--- src/rtl/montar_senha.sv ---
// Purpose : collects keypad digits into a password packet, emitted on '#'
//           (or per key in direct mode); '*', timeout, enable low or a mode
//           change discard the partial entry.
// Latency : 1 cycle from the accepted key strobe to digitos_valid.
// Backpr. : none; keys are one-cycle strobes, and a direct-mode key that
//           arrives while a strobe is already out is dropped, so digitos_valid
//           never stays high on two consecutive cycles.
//
// Ports:
//   clk           single clock, rising edge
//   rst           asynchronous active-low reset
//   enable        collection allowed while high
//   modo_direto   1 = emit every accepted key on its own
//   tecla_valid   one-cycle key strobe
//   tecla_value   0x0-0x9 digit, 0xA '*', 0xB '#', 0xC-0xF ignored
//   digitos_value senhaPac_t digits, flattened: digits[i] = bits [4i+3:4i]
//                 (digits[0] newest, unused slots 0xF)
//   digitos_valid one-cycle strobe qualifying digitos_value
module montar_senha #(
    parameter int MAX_DIGITS  = 20,   // at least 2
    parameter int TIMEOUT_CYC = 5000  // at least 1
) (
    input  logic                    clk,
    input  logic                    rst,
    input  logic                    enable,
    input  logic                    modo_direto,
    input  logic                    tecla_valid,
    input  logic [3:0]              tecla_value,
    output logic [4*MAX_DIGITS-1:0] digitos_value,
    output logic                    digitos_valid
);

    localparam int BW = 4 * MAX_DIGITS;
    localparam int CW = $clog2(MAX_DIGITS + 1);
    localparam int TW = $clog2(TIMEOUT_CYC + 1);

    localparam logic [BW-1:0] EMPTY    = '1;
    localparam logic [BW-5:0] FILL_HI  = '1;
    localparam logic [CW-1:0] CNT_MAX  = CW'(MAX_DIGITS);
    localparam logic [TW-1:0] TMO      = TW'(TIMEOUT_CYC);
    localparam logic [3:0]    KEY_STAR = 4'hA;
    localparam logic [3:0]    KEY_HASH = 4'hB;

    typedef enum logic [1:0] {
        VAZIO,
        COLETA,
        EMITE
    } state_t;

    state_t        state;
    logic [BW-1:0] buffer;
    logic [CW-1:0] count;
    logic [TW-1:0] timer;
    logic          modo_prev;

    logic          key_used;
    logic          is_digit;
    logic          modo_chg;
    logic [BW-1:0] base_buf;
    logic [CW-1:0] base_cnt;
    logic [BW-1:0] shifted;
    logic [TW-1:0] timer_inc;

    // Codes 0xC-0xF are not "used" keys: they behave exactly like idle cycles.
    assign key_used  = tecla_valid && enable && (tecla_value <= KEY_HASH);
    assign is_digit  = (tecla_value <= 4'd9);
    assign modo_chg  = (modo_direto != modo_prev);

    // A mode change empties the buffer this very cycle; a key accepted in the
    // same cycle is then processed, under the new mode, on the empty buffer.
    assign base_buf  = modo_chg ? EMPTY : buffer;
    assign base_cnt  = modo_chg ? '0 : count;

    // Shifting up naturally pushes digits[MAX_DIGITS-1] (the oldest) out.
    assign shifted   = {base_buf[BW-5:0], tecla_value};

    assign timer_inc = (timer == TMO) ? timer : timer + 1'b1;

    always_ff @(posedge clk or negedge rst) begin
        if (!rst) begin
            state         <= VAZIO;
            buffer        <= EMPTY;
            count         <= '0;
            timer         <= '0;
            modo_prev     <= 1'b0;
            digitos_value <= EMPTY;
            digitos_valid <= 1'b0;
        end else begin
            digitos_valid <= 1'b0;
            modo_prev     <= modo_direto;

            if (!enable) begin
                // Any strobe registered last cycle is already on the output
                // and completes; only new work is cancelled.
                buffer <= EMPTY;
                count  <= '0;
                timer  <= '0;
                state  <= VAZIO;
            end else if (key_used && modo_direto) begin
                buffer <= base_buf;
                count  <= base_cnt;
                timer  <= '0;
                if (!digitos_valid) begin
                    digitos_value <= {FILL_HI, tecla_value};
                    digitos_valid <= 1'b1;
                    state         <= EMITE;
                end else begin
                    state <= (base_cnt == '0) ? VAZIO : COLETA;
                end
            end else if (key_used && is_digit) begin
                buffer <= shifted;
                count  <= (base_cnt == CNT_MAX) ? base_cnt : base_cnt + 1'b1;
                timer  <= '0;
                state  <= COLETA;
            end else if (key_used && (tecla_value == KEY_HASH) && (base_cnt != '0)) begin
                digitos_value <= base_buf;
                digitos_valid <= 1'b1;
                buffer        <= EMPTY;
                count         <= '0;
                timer         <= '0;
                state         <= EMITE;
            end else if (modo_chg || (key_used && (tecla_value == KEY_STAR))) begin
                buffer <= EMPTY;
                count  <= '0;
                timer  <= '0;
                state  <= VAZIO;
            end else begin
                // Idle cycle (includes '#' on an empty buffer).
                case (state)
                    COLETA: begin
                        // Expire on the cycle the count reaches the limit, so a
                        // key one cycle later already finds the buffer empty.
                        if (timer_inc == TMO) begin
                            buffer <= EMPTY;
                            count  <= '0;
                            timer  <= '0;
                            state  <= VAZIO;
                        end else begin
                            timer <= timer_inc;
                        end
                    end
                    EMITE: begin
                        timer <= '0;
                        state <= (count == '0) ? VAZIO : COLETA;
                    end
                    default: begin
                        timer <= '0;
                        state <= VAZIO;
                    end
                endcase
            end
        end
    end

endmodule

--- config.mk ---
export PLATFORM = asap7
export DESIGN_NAME = montar_senha
export DESIGN_NICKNAME = d
export VERILOG_FILES = /design/src/rtl/montar_senha.sv
export SDC_FILE = /design/constraint.sdc
export NUM_CORES = 1
export LEC_CHECK = 0
export ABC_AREA = 1
export BUFFER_PORTS_ARGS = -buffer_cell BUFx4_ASAP7_75t_R
export CAP_MARGIN = 10
export CELL_PAD_IN_SITES_DETAIL_PLACEMENT = 1
export CELL_PAD_IN_SITES_GLOBAL_PLACEMENT = 2
export CORE_ASPECT_RATIO = 0.75
export CORE_MARGIN = 1
export CORE_UTILIZATION = 44
export CORNER = BC
export CTS_CLUSTER_DIAMETER = 50
export DETAILED_ROUTE_END_ITERATION = 8
export GPL_TIMING_DRIVEN = 0
export PLACE_DENSITY_LB_ADDON = 0.1
export SYNTH_ARGS = -nofsm -noshare
export SYNTH_HDL_FRONTEND = slang
export SYNTH_SLANG_ARGS = --single-unit
--- constraint.sdc ---
# times in ps, capacitances in fF
create_clock -name clk -period 605 [get_ports clk]
set_input_delay 121 -clock clk [delete_from_list [all_inputs] [get_ports clk]]
set_output_delay 121 -clock clk [all_outputs]
set_load 2 [all_outputs]
After elaboration in Yosys (flattened, before gate mapping)
Cells that the tools add are included.
{"block": "word_totals", "register_bits": 182, "inputBits": 9}
{"block": "op_classes", "eq_ne": 13, "n_reduce_logical": 14, "muxes": 44, "addsub": 2, "magnitude_cmp": 2}
{"cell": "$mux 80", "count": 12}
{"cell": "$mux 13", "count": 8}
{"cell": "$mux 5", "count": 9}
{"cell": "$eq 13x13->1 const B", "count": 2}
{"cell": "$mux 2", "count": 7}
{"cell": "$add 13x1->13 const B", "count": 1}
{"cell": "$ne 6x1->1 const B", "count": 2}
{"cell": "$logic_not 5->1", "count": 2}
{"cell": "$eq 4x4->1 const B", "count": 2}
{"cell": "$le 4x4->1 const B", "count": 2}
{"cell": "$logic_and 1x1->1", "count": 7}
{"cell": "$mux 1", "count": 7}
{"cell": "$ne 7x7->1 const B", "count": 1}
{"cell": "$add 5x1->5 const B", "count": 1}
{"cell": "$eq 5x5->1 const B", "count": 1}
{"cell": "$reduce_bool 5->1", "count": 1}
{"cell": "$ne 2x2->1 const B", "count": 2}
{"cell": "$pmux 2 s2", "count": 1}
{"cell": "$reduce_and 4->1", "count": 1}
{"cell": "$eq 2x1->1 const B", "count": 1}
{"cell": "$eq 2x2->1 const B", "count": 1}
{"cell": "$reduce_and 2->1", "count": 1}
{"cell": "$reduce_bool 2->1", "count": 1}
{"cell": "$logic_or 1x1->1", "count": 1}
{"cell": "$ne 1x1->1", "count": 1}

Logic depth before layout (Yosys ltp)
Gate-level depths: netlist (run 1).
{"block": "depth", "word_depth": 10, "mapped_depth": 14}

Worst setup path after synthesis (run 1)
Ideal clock, no wire load.
{"block": "synth_path", "kind": "input to register", "startpoint": "input port enable", "endpoint": "register digitos_value[64]", "arrival_time_ps": 305.7, "slack_ps": 284.7, "path_buffers": 3, "cell_stages": 10, "path_cell_list": "AND2x2 OAI21x1 NOR2x1 INVx1 BUFx3 OA21x2 BUFx2 BUFx2 NAND2x1 OA21x2"}
{"block": "synth_between", "elab_chain_len": 6}
{"element": "start: declaration", "line_no": "25", "source": "input logic enable,"}
{"element": "$logic_and 1x1->1 (2 in a row)", "line_no": "65", "source": "assign key_used = tecla_valid && enable && (tecla_value <= KEY_HASH);"}
{"element": "$logic_and 1x1->1 (2 in a row)", "line_no": "115", "source": "end else if (key_used && (tecla_value == KEY_HASH) && (base_cnt != '0)) begin"}
{"element": "$reduce_bool 2->1 (no line)"}
{"element": "$reduce_and 4->1 (no line)"}
{"element": "end signal: assignment", "line_no": "104", "source": "digitos_value <= {FILL_HI, tecla_value};"}
{"element": "end signal: assignment", "line_no": "116", "source": "digitos_value <= base_buf;"}
{"element": "end: declaration", "line_no": "29", "source": "output logic [4*MAX_DIGITS-1:0] digitos_value,"}
Several ways; a longest one is shown, not always the timed one.
A chain may end at the register's enable or synchronous reset.

Final worst setup path (run 1)
{"block": "layout_path", "startpoint": "input port enable", "endpoint": "register digitos_value[75]"}
The elaborated chain is that of the path after synthesis.

==> impl_table.tex, run 1 <==
\begin{tabular}{lr}
\hline
Metric & Value \\
\hline
\multicolumn{2}{l}{\textbf{Clock tree}} \\
\quad Number of sinks handled by clock tree synthesis & 182 \\
\quad CTS Hold Bufs & 0 \\
\quad Num CTS Buffers & 17 \\
\quad Clock tree from TritonCTS & built \\
\quad Clk pin slew, worst setup/hold paths & 14 ps \\
\quad Number of buffers added for setup after CTS & 0 \\
\quad Clock latency at the later pin of the worst-skew pair & 65 ps \\
\quad Clock root cell & BUFx4 \\
\quad Max Root-Sink Buffers & 2 \\
\quad CTS H-tree lvls & 4 \\
\quad Gates resized, CTS repair & 0 \\
\multicolumn{2}{l}{\textbf{Run}} \\
\quad Max-cap viol count & 0 \\
\multicolumn{2}{l}{\textbf{GRT}} \\
\quad Wire length of the first global-routing pass & 5000 µm \\
\quad Largest net degree at the start of global routing & 65 \\
\quad M2 track utilization from global routing & 25.5\% \\
\quad Highest-utilization routing layer at the global route stage & M2 \\
\quad Vias in the first global route & approximately 9500 \\
\quad Grt M4 use & 2.30\% \\
\quad GR Layer Usage M3 & 17.2\% \\
\quad Overall fraction of global-route tracks in use & under 10\% \\
\quad Total gr overflow & 0 \\
\multicolumn{2}{l}{\textbf{Power}} \\
\quad Portion of total power attributed to the clock network & 35.6\% \\
\quad Worst VDD drop & 0.00257 V \\
\quad Internal portion of total power & 0.745 mW \\
\quad Combinational fraction of design power & between 20\% and 30\% \\
\quad Sw frac & 30.0\% \\
\quad Static Leak & 97.8 nW \\
\quad Total power per unit cell area & 6230 nW/µm² \\
\quad Sequential cell fraction of total power & 42.9\% \\
\quad Sw power & 0.320 mW \\
\multicolumn{2}{l}{\textbf{Cells and area}} \\
\quad Final standard cell count with taps included and fillers excluded & between 1000 and 1500 \\
\quad Count of fill cells added during filler insertion & 2213 \\
\quad Layout cell share with drive strength beyond 1 & 22.6\% \\
\quad Post-route cell area & 171 µm² \\
\quad Net count reported at finish & 1329 \\
\quad Area of combinational cells with multiple inputs & 63.6 µm² \\
\quad Sequential cell area & 69.0 µm² \\
\quad N\_diodes & 0 \\
\quad Area delta synth->final & 18.2\% \\
\multicolumn{2}{l}{\textbf{STA}} \\
\quad Worst clock skew & between 4 and 5 ps \\
\quad Unrepaired setup endpoints after global routing & false \\
\quad Worst slew margin relative to its limit & 45.0\% \\
\quad Final Hold Viols & 0 \\
\quad Share of the clock period used by the worst path after layout & between 50\% and 60\% \\
\quad Min Clock Period, post-route & about 320 ps \\
\quad Final total negative setup slack & 0 ps \\
\quad FMAX & 3.10 GHz \\
\quad Actual transition at the worst max-transition pin & 176 ps \\
\quad Setup violations, final & 0 \\
\quad Final-report max-slew violation count & 0 \\
\multicolumn{2}{l}{\textbf{Min path}} \\
\quad Hold path start & count[3]\$\_DFFE\_PN0P\_ \\
\quad Hold Path Stages & 1 \\
\quad Hold-critical path endpoint & count[3]\$\_DFFE\_PN0P\_ \\
\quad Type of the worst min-delay path & flop to flop \\
\multicolumn{2}{l}{\textbf{Setup path}} \\
\quad Critical Path, Cell by Cell & BUFx4, AND2x2, OAI21x1, NOR2x1, INVx1, BUFx3, OA21x2, BUFx2, BUFx3, NAND2x1, OA21x2 \\
\quad Maximum single-stage delay on the critical path & 31 ps \\
\quad Kind of launch point of the worst setup path & input pin \\
\quad Worst endpoint data arrival time & 370 ps \\
\quad Combined buffer and inverter count along the critical path & 5 \\
\quad Critical path start-end classification & input pin to flop \\
\quad Largest driver fanout on the critical path & 10 \\
\quad Register-to-register setup slack & 312 ps \\
\quad Setup crit end kind & flop \\
\quad Top delay family on crit path & buffers and inverters \\
\quad Required time reported for the critical path endpoint & 652 ps \\
\quad Register-to-Register Path Depth & 13 \\
\quad Critical-path cell with the highest stage delay & BUFx3 \\
\quad Endpoint of the lowest-slack register-to-register path & buffer[76]\$\_DFFE\_PN1P\_ \\
\quad FF-to-FF Start & timer[0]\$\_DFF\_PN0\_ \\
\multicolumn{2}{l}{\textbf{Die}} \\
\quad Number of top-level design ports & 90 \\
\quad Die width & around 23 µm \\
\quad Starting Density & between 40\% and 50\% \\
\quad Core Footprint & 322 µm² \\
\quad Std-Cell Rows & 57 \\
\quad Vert. Die Dim & 17.7 µm \\
\quad Overall die area & about 410 µm² \\
\multicolumn{2}{l}{\textbf{Synthesis}} \\
\quad Netlist area before placement & 145 µm² \\
\quad Synthesized flop and latch total & 182 \\
\quad Post-synthesis sequential area ratio & between 40\% and 50\% \\
\quad Post-synth cell types & 30 \\
\quad Number of warnings printed during yosys synthesis & 1 \\
\quad Cell count after synthesis & 1028 \\
\quad Mean cell area of the mapped netlist & 0.141 µm² \\
\multicolumn{2}{l}{\textbf{Detailed routing}} \\
\quad Vias per std cell & 7.02 \\
\quad Antenna-violating nets left & 0 \\
\quad Total Wirelength & 3180 µm \\
\quad DRC & 0 \\
\quad Routed length per instance & about 2.2 µm \\
\quad Vias after detailed routing & 10200 \\
\quad Count of TritonRoute iterations in the first routing pass & 4 \\
\quad DR iter-0 viols & 190 \\
\multicolumn{2}{l}{\textbf{Placement}} \\
\quad Number of port buffers & between 80 and 90 \\
\quad RePlAce Congestion & 0.553 \\
\quad Cell Area, Placed & between 150 and 200 µm² \\
\quad Cell count after placement & 1415 \\
\quad Detailed placer's ending HPWL & between 2000 and 2500 µm \\
\multicolumn{2}{l}{\textbf{Outcome}} \\
\quad Result of the run & complete, no violations \\
\hline
\end{tabular}
## layer usage
layer | vias to the layer above | routed length, µm
M1 | 3744 | -
M2 | 5823 | 1410
M3 | 511 | 1450
M4 | 75 | 256
M5 | 0 | 59
M6 | 0 | 0
M7 | - | 0
## cell type report
type | instances | area share, %
Buffer | 70 | 3.31
Clock buffer | 25 | 2.64
Clock inverter | 6 | 0.290
Inverter | 142 | 3.68
Multi-Input combinational cell | 633 | 37.2
Sequential cell | 182 | 40.4
Tap cell | 114 | 1.94
Tie cell | 182 | 4.66
Timing Repair Buffer | 92 | 5.89
## cell families (layout without fill, tap and decap cells)
| logic type | after synthesis | after routing | share of synthesized area [%] |
|---|---|---|---|
| compound gates | 273 | 273 | 21.1 |
| buf+inv | 212 | 335 | 8.26 |
| xor+xnor | 9 | 9 | 1.01 |
| simple gates | 351 | 351 | 21.9 |
| flops | 182 | 182 | 47.7 |
| other cells | 1 | 182 | 0.0302 |
## power by group through the flow
stage / Combinational [mW] / Sequential [mW] / Clock (mW)
3_5_place_dp: 0.230 / 0.466 / 0
3_3_place_gp: 0.225 / 0.467 / 0
6_report: 0.228 / 0.457 / 0.380
2_1_floorplan: 0.142 / 0.462 / 0
4_1_cts: 0.230 / 0.458 / 0.384
5_1_grt: 0.240 / 0.459 / 0.396
## registers in the layout, indices dropped and copies added, names as in the netlist
| signal | cells |
|---|---|
| modo_prev | 1 |
| buffer | 80 |
| timer | 13 |
| digitos_value | 80 |
| digitos_valid | 1 |
| state | 2 |
| count | 5 |
## worst reg2reg max path, delay by kind of cell, from the launching register on
family / cells / stage delay [ps]
flops: 1 / 56
xor+xnor: 1 / 28
buf+inv: 2 / 43
simple gates: 9 / 132
compound gates: 1 / 18
## metrics by stage
| step | setup WS, ps | power [mW] | util (%) | hold WS (ps) |
|---|---|---|---|---|
| 2_1_floorplan | 285 | 0.604 | - | 36.9 |
| 3_3_place_gp | 216 | 0.693 | 51.3 | 38.1 |
| 3_5_place_dp | 227 | 0.696 | 51.6 | 39.0 |
| 4_1_cts | 291 | 1.07 | 53.1 | 39.1 |
| 5_1_grt | 279 | 1.10 | 53.1 | 39.7 |
| 6_report | 283 | 1.07 | 53.1 | 38.8 |
## cell usage after synthesis
master | instances | area [µm²]
AND2x2 | 58 | 5.07
AND2x4 | 2 | 0.292
AND3x1 | 31 | 2.71
AND4x1 | 3 | 0.306
AO21x1 | 64 | 5.60
AO32x1 | 54 | 6.30
AOI21x1 | 58 | 6.77
AOI22x1 | 30 | 4.37
BUFx2 | 50 | 3.65
BUFx3 | 15 | 1.31
BUFx5 | 1 | 0.117
BUFx6f | 4 | 0.583
DFFASRHQNx1 | 182 | 69.0
INVx1 | 139 | 6.08
INVx2 | 1 | 0.0583
INVx3 | 2 | 0.146
NAND2x1 | 155 | 13.6
NAND2x2 | 2 | 0.292
NAND3x1 | 3 | 0.481
NOR2x1 | 89 | 7.79
NOR2x2 | 3 | 0.437
NOR3x1 | 3 | 0.481
OA21x2 | 28 | 2.86
OA22x2 | 4 | 0.583
OAI21x1 | 35 | 4.08
OR4x1 | 2 | 0.204
TIEHIx1 | 1 | 0.0437
XNOR2x1 | 1 | 0.175
XNOR2x2 | 2 | 0.321
XOR2x2 | 6 | 0.962
## worst max path at each step
stage,cells after the start,startpoint,endpoint,slack [ps]
6_report,11,enable,digitos_value[75]$_DFFE_PN1P_,283
5_1_grt,11,enable,digitos_value[75]$_DFFE_PN1P_,279
4_1_cts,11,enable,digitos_value[75]$_DFFE_PN1P_,291
3_5_place_dp,11,enable,digitos_value[75]$_DFFE_PN1P_,227
3_3_place_gp,1,rst,digitos_value[27]$_DFFE_PN1P_,216
2_1_floorplan,10,enable,digitos_value[64]$_DFFE_PN1P_,285
## cells in the final DEF (no fill, tap or decap)
cell type / instances
AO32x1: 54
OA22x2: 4
INVx5: 2
XOR2x2: 6
AND4x1: 3
BUFx5: 2
AOI22x1: 30
INVx3: 6
DFFASRHQNx1: 182
AND3x1: 31
BUFx12: 1
INVx1: 139
BUFx8: 4
TIEHIx1: 182
OA21x2: 28
BUFx3: 15
OR4x1: 2
BUFx6f: 4
AND2x2: 58
OAI21x1: 35
BUFx2: 53
AND2x4: 2
NAND3x1: 3
XNOR2x1: 1
NOR2x1: 89
BUFx4: 89
BUFx10: 16
INVx2: 1
BUFx16f: 3
NAND2x1: 155
AOI21x1: 58
NOR3x1: 3
NOR2x2: 3
XNOR2x2: 2
NAND2x2: 2
AO21x1: 64
No activity file was read; power rests on OpenSTA's default activity.
==> run 2, diff against run 1 <==
- ABC_AREA: 1 -> 0
- CORE_UTILIZATION: 44 -> 39
- clock period: 605 -> 280 ps (I/O delays scaled with it)
==> impl_table.tex, run 2 <==
\begin{tabular}{lr}
\hline
Metric & Value \\
\hline
\multicolumn{2}{l}{\textbf{Synthesis}} \\
\quad Cell count after synthesis & 600 \\
\quad Mean cell area of the mapped netlist & $\sim$0.19 µm² \\
\quad Post-synthesis sequential area ratio & 60.7\% \\
\quad Proportion of register bits with asynchronous set or reset after synthesis & 100\% \\
\quad Cell with the most instances after synthesis & DFFASRHQNx1 \\
\quad Synthesized flop and latch total & 182 \\
\quad Number of warnings printed during yosys synthesis & 1 \\
\quad Ranking of synthesized cells by instance count & 182 x DFFASRHQNx1, 153 x AOI22x1, 100 x INVx1 \\
\quad Top-area cell type share of the netlist area & 60.7\% \\
\quad Ys flop type & DFFASRHQNx1 \\
\quad Synth area leaders & DFFASRHQNx1 61\%, AOI22x1 20\%, INVx1 3.8\%, BUFx12f 2.1\%, BUFx2 1.9\% \\
\quad Yosys top cell by area & DFFASRHQNx1 \\
\quad Netlist area before placement & 114 µm² \\
\quad Post-synth cell types & 38 \\
\multicolumn{2}{l}{\textbf{Placement}} \\
\quad Number of port buffers & 88 \\
\quad RePlAce Congestion & roughly 0.54 \\
\quad Detailed placer's ending HPWL & 1630 µm \\
\quad Cell count after placement & between 900 and 1000 \\
\quad Dpl ws & -13.0 ps \\
\quad Cell Area, Placed & 134 µm² \\
\multicolumn{2}{l}{\textbf{Detailed routing}} \\
\quad Vias per std cell & 7.08 \\
\quad Antenna-violating nets left & 0 \\
\quad Routed length per instance & 2.27 µm \\
\quad DR iter-0 viols & 162 \\
\quad Total Wirelength & 2330 µm \\
\quad DRC & 0 \\
\quad Count of TritonRoute iterations in the first routing pass & 3 \\
\quad Vias after detailed routing & 7243 \\
\multicolumn{2}{l}{\textbf{Clock tree}} \\
\quad Number of sinks handled by clock tree synthesis & around 180 \\
\quad Clk pin slew, worst setup/hold paths & 13 ps \\
\quad Clock root cell & BUFx4 \\
\quad Num CTS Buffers & 17 \\
\quad CTS H-tree lvls & 4 \\
\quad Clock latency at the later pin of the worst-skew pair & between 60 and 70 ps \\
\quad Max Root-Sink Buffers & 2 \\
\quad Clock tree from TritonCTS & built \\
\multicolumn{2}{l}{\textbf{Power}} \\
\quad Sequential cell fraction of total power & 45.5\% \\
\quad Worst VDD drop & between 0.005 and 0.006 V \\
\quad Sw frac & 27.2\% \\
\quad Total design power & 1.80 mW \\
\quad Internal portion of total power & 1.31 mW \\
\quad Sw power & 0.490 mW \\
\quad Portion of total power attributed to the clock network & 45.2\% \\
\quad Combinational fraction of design power & 9.3\% \\
\quad Total power per unit cell area & about 13000 nW/µm² \\
\quad Static Leak & 87.5 nW \\
\multicolumn{2}{l}{\textbf{GRT}} \\
\quad Wire length of the first global-routing pass & 3690 µm \\
\quad Total gr overflow & 0 \\
\quad Largest net degree at the start of global routing & 68 \\
\quad Overall fraction of global-route tracks in use & around 7.9\% \\
\quad Vias in the first global route & 6736 \\
\multicolumn{2}{l}{\textbf{Setup path}} \\
\quad Kind of launch point of the worst setup path & flop \\
\quad Critical path start-end classification & flop to flop \\
\quad Setup crit end kind & flop \\
\quad Required time reported for the critical path endpoint & between 300 and 400 ps \\
\quad Worst endpoint data arrival time & 319 ps \\
\quad Largest driver fanout on the critical path & 10 \\
\multicolumn{2}{l}{\textbf{STA}} \\
\quad Worst slew margin relative to its limit & 47.9\% \\
\quad FMAX & $\sim$3.7 GHz \\
\quad Final Hold Viols & 0 \\
\quad Actual transition at the worst max-transition pin & 167 ps \\
\quad Worst clock skew & 4.06 ps \\
\quad Min Clock Period, post-route & approximately 270 ps \\
\quad Fin worst setup slack & approximately 9 ps \\
\quad Unrepaired setup endpoints after global routing & false \\
\quad Setup violations, final & 0 \\
\quad Final total negative setup slack & 0 ps \\
\quad Share of the clock period used by the worst path after layout & a little over nine tenths \\
\quad Worst hold slack & 8.82 ps \\
\quad Final-report max-slew violation count & 0 \\
\multicolumn{2}{l}{\textbf{Cells and area}} \\
\quad Area delta synth->final & 23.9\% \\
\quad Registers with the highest flip-flop counts & buffer x80, digitos\_value x80, timer x13 \\
\quad Final standard cell count with taps included and fillers excluded & between 1000 and 1500 \\
\quad Layout cell share with drive strength beyond 1 & 23.8\% \\
\quad N\_diodes & 0 \\
\quad Net count reported at finish & about 900 \\
\quad Final core area utilization & 49.2\% \\
\quad Commonest cells after routing, fill and taps aside & 182 x DFFASRHQNx1, 182 x TIEHIx1, 153 x AOI22x1 \\
\quad Post-route cell area & 141 µm² \\
\multicolumn{2}{l}{\textbf{Die}} \\
\quad Number of top-level design ports & 90 \\
\quad Starting Density & 39.7\% \\
\quad Vert. Die Dim & 16.8 µm \\
\quad Std-Cell Rows & 54 \\
\quad Overall die area & 364 µm² \\
\quad Die width & 21.7 µm \\
\quad Core Footprint & 287 µm² \\
\multicolumn{2}{l}{\textbf{Outcome}} \\
\quad Result of the run & complete, no violations \\
\multicolumn{2}{l}{\textbf{Min path}} \\
\quad Type of the worst min-delay path & input pin to flop \\
\multicolumn{2}{l}{\textbf{Run}} \\
\quad Max-cap viol count & 0 \\
\hline
\end{tabular}
## run 2: worst paths after layout
kind,from,to,slack [ps],cells past startpoint
worst max register to register,timer[0]$_DFF_PN0_,count[0]$_DFFE_PN0P_,9,11
worst max-delay path,timer[0]$_DFF_PN0_,count[0]$_DFFE_PN0P_,9,11
worst min-delay path,modo_direto,modo_prev$_DFF_PN0_,9,2
max in group asynchronous,rst,digitos_value[62]$_DFFE_PN1P_,86,3
min in group asynchronous,rst,digitos_value[19]$_DFFE_PN1P_,21,1
worst min register to register,buffer[77]$_DFFE_PN1P_,digitos_value[77]$_DFFE_PN1P_,37,1
## run 2: layout make-up
cell class	instances	area, µm²
Buffer	41	4.80
Clock buffer	24	4.30
Tie cell	182	7.96
Multi-Input combinational cell	275	35.4
Tap cell	108	3.15
Clock inverter	8	0.962
Sequential cell	182	69.0
Inverter	101	4.43
Timing Repair Buffer	102	10.9
Fill cell	1693	146
## run 2: what timing repair did
action,CTS,global route
hold buffers,1,0
pin swaps,1,1
endpoints found under the setup margin,80,71
cloned,0,2
hold endpoints to repair,1,0
gates resized for setup,0,4
setup buffers,3,6
## run 2: power by group through the flow
stage                     logic, mW  clock network (mW)  registers [mW]
final                         0.167               0.814           0.818
after global routing          0.177               0.851           0.818
after CTS                     0.163               0.825           0.819
after detailed placement      0.161                   0           0.839
after global placement        0.156                   0           0.839
after floorplan               0.108                   0           0.838
## run 2: cells by family (layout without fill, tap and decap cells)
logic type | Yosys count | count (layout) | synth area share, %
AND/OR/NAND/NOR | 80 | 80 | 6.94
flip-flops | 182 | 182 | 60.7
AO/OA/AOI/OAI | 188 | 188 | 23.2
buffers and inverters | 142 | 276 | 8.12
other | 1 | 182 | 0.0385
XOR/XNOR | 7 | 7 | 0.988
## run 2: critical path: stages (launching register included)
cell         delay, ps
DFFASRHQNx1         43
BUFx6f              18
OR5x1               33
BUFx3               18
BUFx3               14
NAND3x1             11
AO221x1             26
OA31x2              25
OR2x6               20
BUFx12f             15
BUFx12f             14
AO21x2              16
## run 2: per-layer routing
metal	vias to the layer above	track usage [%]	part of all wire [%]	wire length, µm
M7	-	0	0	0
M5	2	2.01	2.5	58
M4	77	2.09	6.6	154
M1	2508	-	-	-
M2	4287	19.8	43	998
M3	369	14.8	48	1110
M6	0	0	0	0
==> run 3, diff against run 2 <==
- ABC_AREA: 0 -> 1
- CORE_UTILIZATION: 39 -> 37
- RECOVER_POWER: not set -> 25
==> impl_table.tex, run 3 (same netlist as run 1, synthesis figures left out) <==
\begin{tabular}{lr}
\hline
Metric & Value \\
\hline
\multicolumn{2}{l}{\textbf{Placement}} \\
\quad RePlAce Congestion & about 0.54 \\
\quad Detailed placer's ending HPWL & 2380 µm \\
\quad Number of port buffers & 89 \\
\quad Cell count after placement & 1427 \\
\quad Cell Area, Placed & around 170 µm² \\
\multicolumn{2}{l}{\textbf{Cells and area}} \\
\quad Layout cell share with drive strength beyond 1 & 23.6\% \\
\quad Count of fill cells added during filler insertion & 2496 \\
\quad Area of combinational cells with multiple inputs & 63.8 µm² \\
\quad Commonest cells after routing, fill and taps aside & 182 x DFFASRHQNx1, 182 x TIEHIx1, 154 x NAND2x1 \\
\quad Sequential cell area & 69.0 µm² \\
\quad N\_diodes & 0 \\
\quad Area delta synth->final & 21.3\% \\
\quad Post-route cell area & 175 µm² \\
\quad Registers with the highest flip-flop counts & buffer x80, digitos\_value x80, timer x13 \\
\quad Net count reported at finish & 1346 \\
\quad Final standard cell count with taps included and fillers excluded & 1475 \\
\multicolumn{2}{l}{\textbf{GRT}} \\
\quad Vias in the first global route & 9471 \\
\quad Total gr overflow & 0 \\
\quad Wire length of the first global-routing pass & 5200 µm \\
\quad Overall fraction of global-route tracks in use & 8.68\% \\
\quad Largest net degree at the start of global routing & 66 \\
\multicolumn{2}{l}{\textbf{Power}} \\
\quad Total power per unit cell area & 14800 nW/µm² \\
\quad Sw frac & 28.2\% \\
\quad Portion of total power attributed to the clock network & 42.8\% \\
\quad Sw power & 0.735 mW \\
\quad Worst VDD drop & $\sim$0.0081 V \\
\quad Sequential cell fraction of total power & 38.0\% \\
\quad Combinational fraction of design power & 19.1\% \\
\quad Internal portion of total power & approximately 1.9 mW \\
\quad Total design power & 2.60 mW \\
\quad Static Leak & 103 nW \\
\multicolumn{2}{l}{\textbf{Setup path}} \\
\quad Top delay family on crit path & simple AND/OR/NAND/NOR gates \\
\quad Combined buffer and inverter count along the critical path & 3 \\
\quad Required time reported for the critical path endpoint & 324 ps \\
\quad Worst endpoint data arrival time & 317 ps \\
\quad Maximum single-stage delay on the critical path & about 51 ps \\
\quad Critical Path, Cell by Cell & NOR2x2, BUFx3, XOR2x2, NOR2x1, NAND3x1, NOR2x1, NAND2x1, NOR2x1, AOI21x1, BUFx6f, BUFx12f, NAND2x1, NAND2x1 \\
\quad Setup crit end kind & flop \\
\quad Kind of launch point of the worst setup path & flop \\
\quad Critical-path cell with the highest stage delay & DFFASRHQNx1 \\
\quad Largest driver fanout on the critical path & 10 \\
\quad Critical path start-end classification & flop to flop \\
\multicolumn{2}{l}{\textbf{Detailed routing}} \\
\quad DR iter-0 viols & 162 \\
\quad Vias per std cell & 6.85 \\
\quad Count of TritonRoute iterations in the first routing pass & 4 \\
\quad Vias after detailed routing & 10100 \\
\quad Antenna-violating nets left & 0 \\
\quad Total Wirelength & 3310 µm \\
\quad Routed length per instance & 2.24 µm \\
\quad DRC & 0 \\
\multicolumn{2}{l}{\textbf{STA}} \\
\quad Actual transition at the worst max-transition pin & 317 ps \\
\quad FMAX & 3.66 GHz \\
\quad Worst clock skew & 5.56 ps \\
\quad Setup violations, final & 0 \\
\quad Unrepaired setup endpoints after global routing & true \\
\quad Worst slew margin relative to its limit & 1.08\% \\
\quad Share of the clock period used by the worst path after layout & 97.6\% \\
\quad Min Clock Period, post-route & 273 ps \\
\quad Worst hold slack & 14.5 ps \\
\quad Final-report max-slew violation count & 0 \\
\quad Final total negative setup slack & 0 ps \\
\quad Final Hold Viols & 0 \\
\multicolumn{2}{l}{\textbf{Min path}} \\
\quad Type of the worst min-delay path & input pin to flop \\
\multicolumn{2}{l}{\textbf{Run}} \\
\quad Max-cap viol count & 0 \\
\multicolumn{2}{l}{\textbf{Clock tree}} \\
\quad CTS H-tree lvls & 4 \\
\quad Clock tree from TritonCTS & built \\
\quad Max Root-Sink Buffers & 2 \\
\quad Clock root cell & BUFx8 \\
\quad Clk pin slew, worst setup/hold paths & 13 ps \\
\quad Num CTS Buffers & 17 \\
\quad Number of sinks handled by clock tree synthesis & between 150 and 200 \\
\quad Clock latency at the later pin of the worst-skew pair & approximately 61 ps \\
\multicolumn{2}{l}{\textbf{Outcome}} \\
\quad Result of the run & complete, no violations \\
\multicolumn{2}{l}{\textbf{Die}} \\
\quad Die width & $\sim$25 µm \\
\quad Std-Cell Rows & between 60 and 70 \\
\quad Core Footprint & 388 µm² \\
\quad Overall die area & 475 µm² \\
\quad Starting Density & a little under two fifths \\
\quad Vert. Die Dim & 19.1 µm \\
\quad Number of top-level design ports & 90 \\
\hline
\end{tabular}
-- run 3: cell types whose count changed in the layout (fill, tap and decap cells not counted), sizes merged, moves of 29 or more --
| cell | change |
|---|---|
| BUF | +38 |
| OAI21 | +29 |
| AOI21 | +53 |
| AO21 | +55 |
| NOR2 | +86 |
| AO32 | +54 |
| AND2 | +51 |
| AOI22 | -123 |
| INV | +39 |
| NAND2 | +145 |
-- run 3: worst reg2reg max path: stages (launching register included) --
cell and delay [ps]:
DFFASRHQNx1 51, NOR2x2 20, BUFx3 17, XOR2x2 25, NOR2x1 10, NAND3x1 16
NOR2x1 14, NAND2x1 14, NOR2x1 13, AOI21x1 15, BUFx6f 22, BUFx12f 20
NAND2x1 11, NAND2x1 8
-- run 3: power by group through the flow --
stage	combinational, mW	sequential, mW	clock [mW]
2_1_floorplan	0.307	0.998	0
3_3_place_gp	0.489	1.01	0
3_5_place_dp	0.497	1.01	0
4_1_cts	0.502	0.991	1.13
5_1_grt	0.527	0.996	1.16
6_report	0.498	0.991	1.12
-- run 3: repair_timing --
| item | CTS | global route |
|---|---|---|
| gates resized for setup | 13 | 8 |
| pin swaps | 2 | 10 |
| setup buffers | 5 | 11 |
| hold buffers | 1 | 0 |
| hold endpoints to repair | 1 | 0 |
| endpoints found under the setup margin | 108 | 112 |
-- run 3: metal layers --
metal / up-vias / track usage (%) / wire length, µm
M4: 79 / 2.54 / 216
M1: 3777 / - / -
M7: - / 0 / 0
M5: 0 / 1.68 / 66
M6: 0 / 0 / 0
M2: 5840 / 23.2 / 1550
M3: 411 / 15.4 / 1480
-- run 3: through the flow --
stage / util, % / worst slack (ps)
5_1_grt: 45.3 / -2.58
3_3_place_gp: 42.6 / -40.7
4_1_cts: 45.0 / 0.793
6_report: 45.3 / 6.86
3_5_place_dp: 42.9 / -37.8
2_1_floorplan: - / 21.5
-- run 3: cell type report --
type	count	area share, %
multi-input cells	633	36.3
plain buffers	70	3.53
well taps	126	2.09
flip-flops and latches	182	39.3
clock inverters	5	0.224
repair buffers	109	6.42
clock buffers	26	3.91
tie cells	182	4.54
inverters	142	3.60
-- run 3: path summary, 6_finish.rpt --
check | start | to | slack (ps) | cells past startpoint
min | enable | state[0]$_DFFE_PN0P_ | 15 | 3
min reg2reg | count[3]$_DFFE_PN0P_ | count[3]$_DFFE_PN0P_ | 38 | 1
max in group asynchronous | rst | buffer[70]$_DFFE_PN1P_ | 10 | 3
max | timer[1]$_DFF_PN0_ | buffer[71]$_DFFE_PN1P_ | 7 | 13
max reg2reg | timer[1]$_DFF_PN0_ | buffer[71]$_DFFE_PN1P_ | 7 | 13
min in group asynchronous | rst | timer[0]$_DFF_PN0_ | 84 | 2
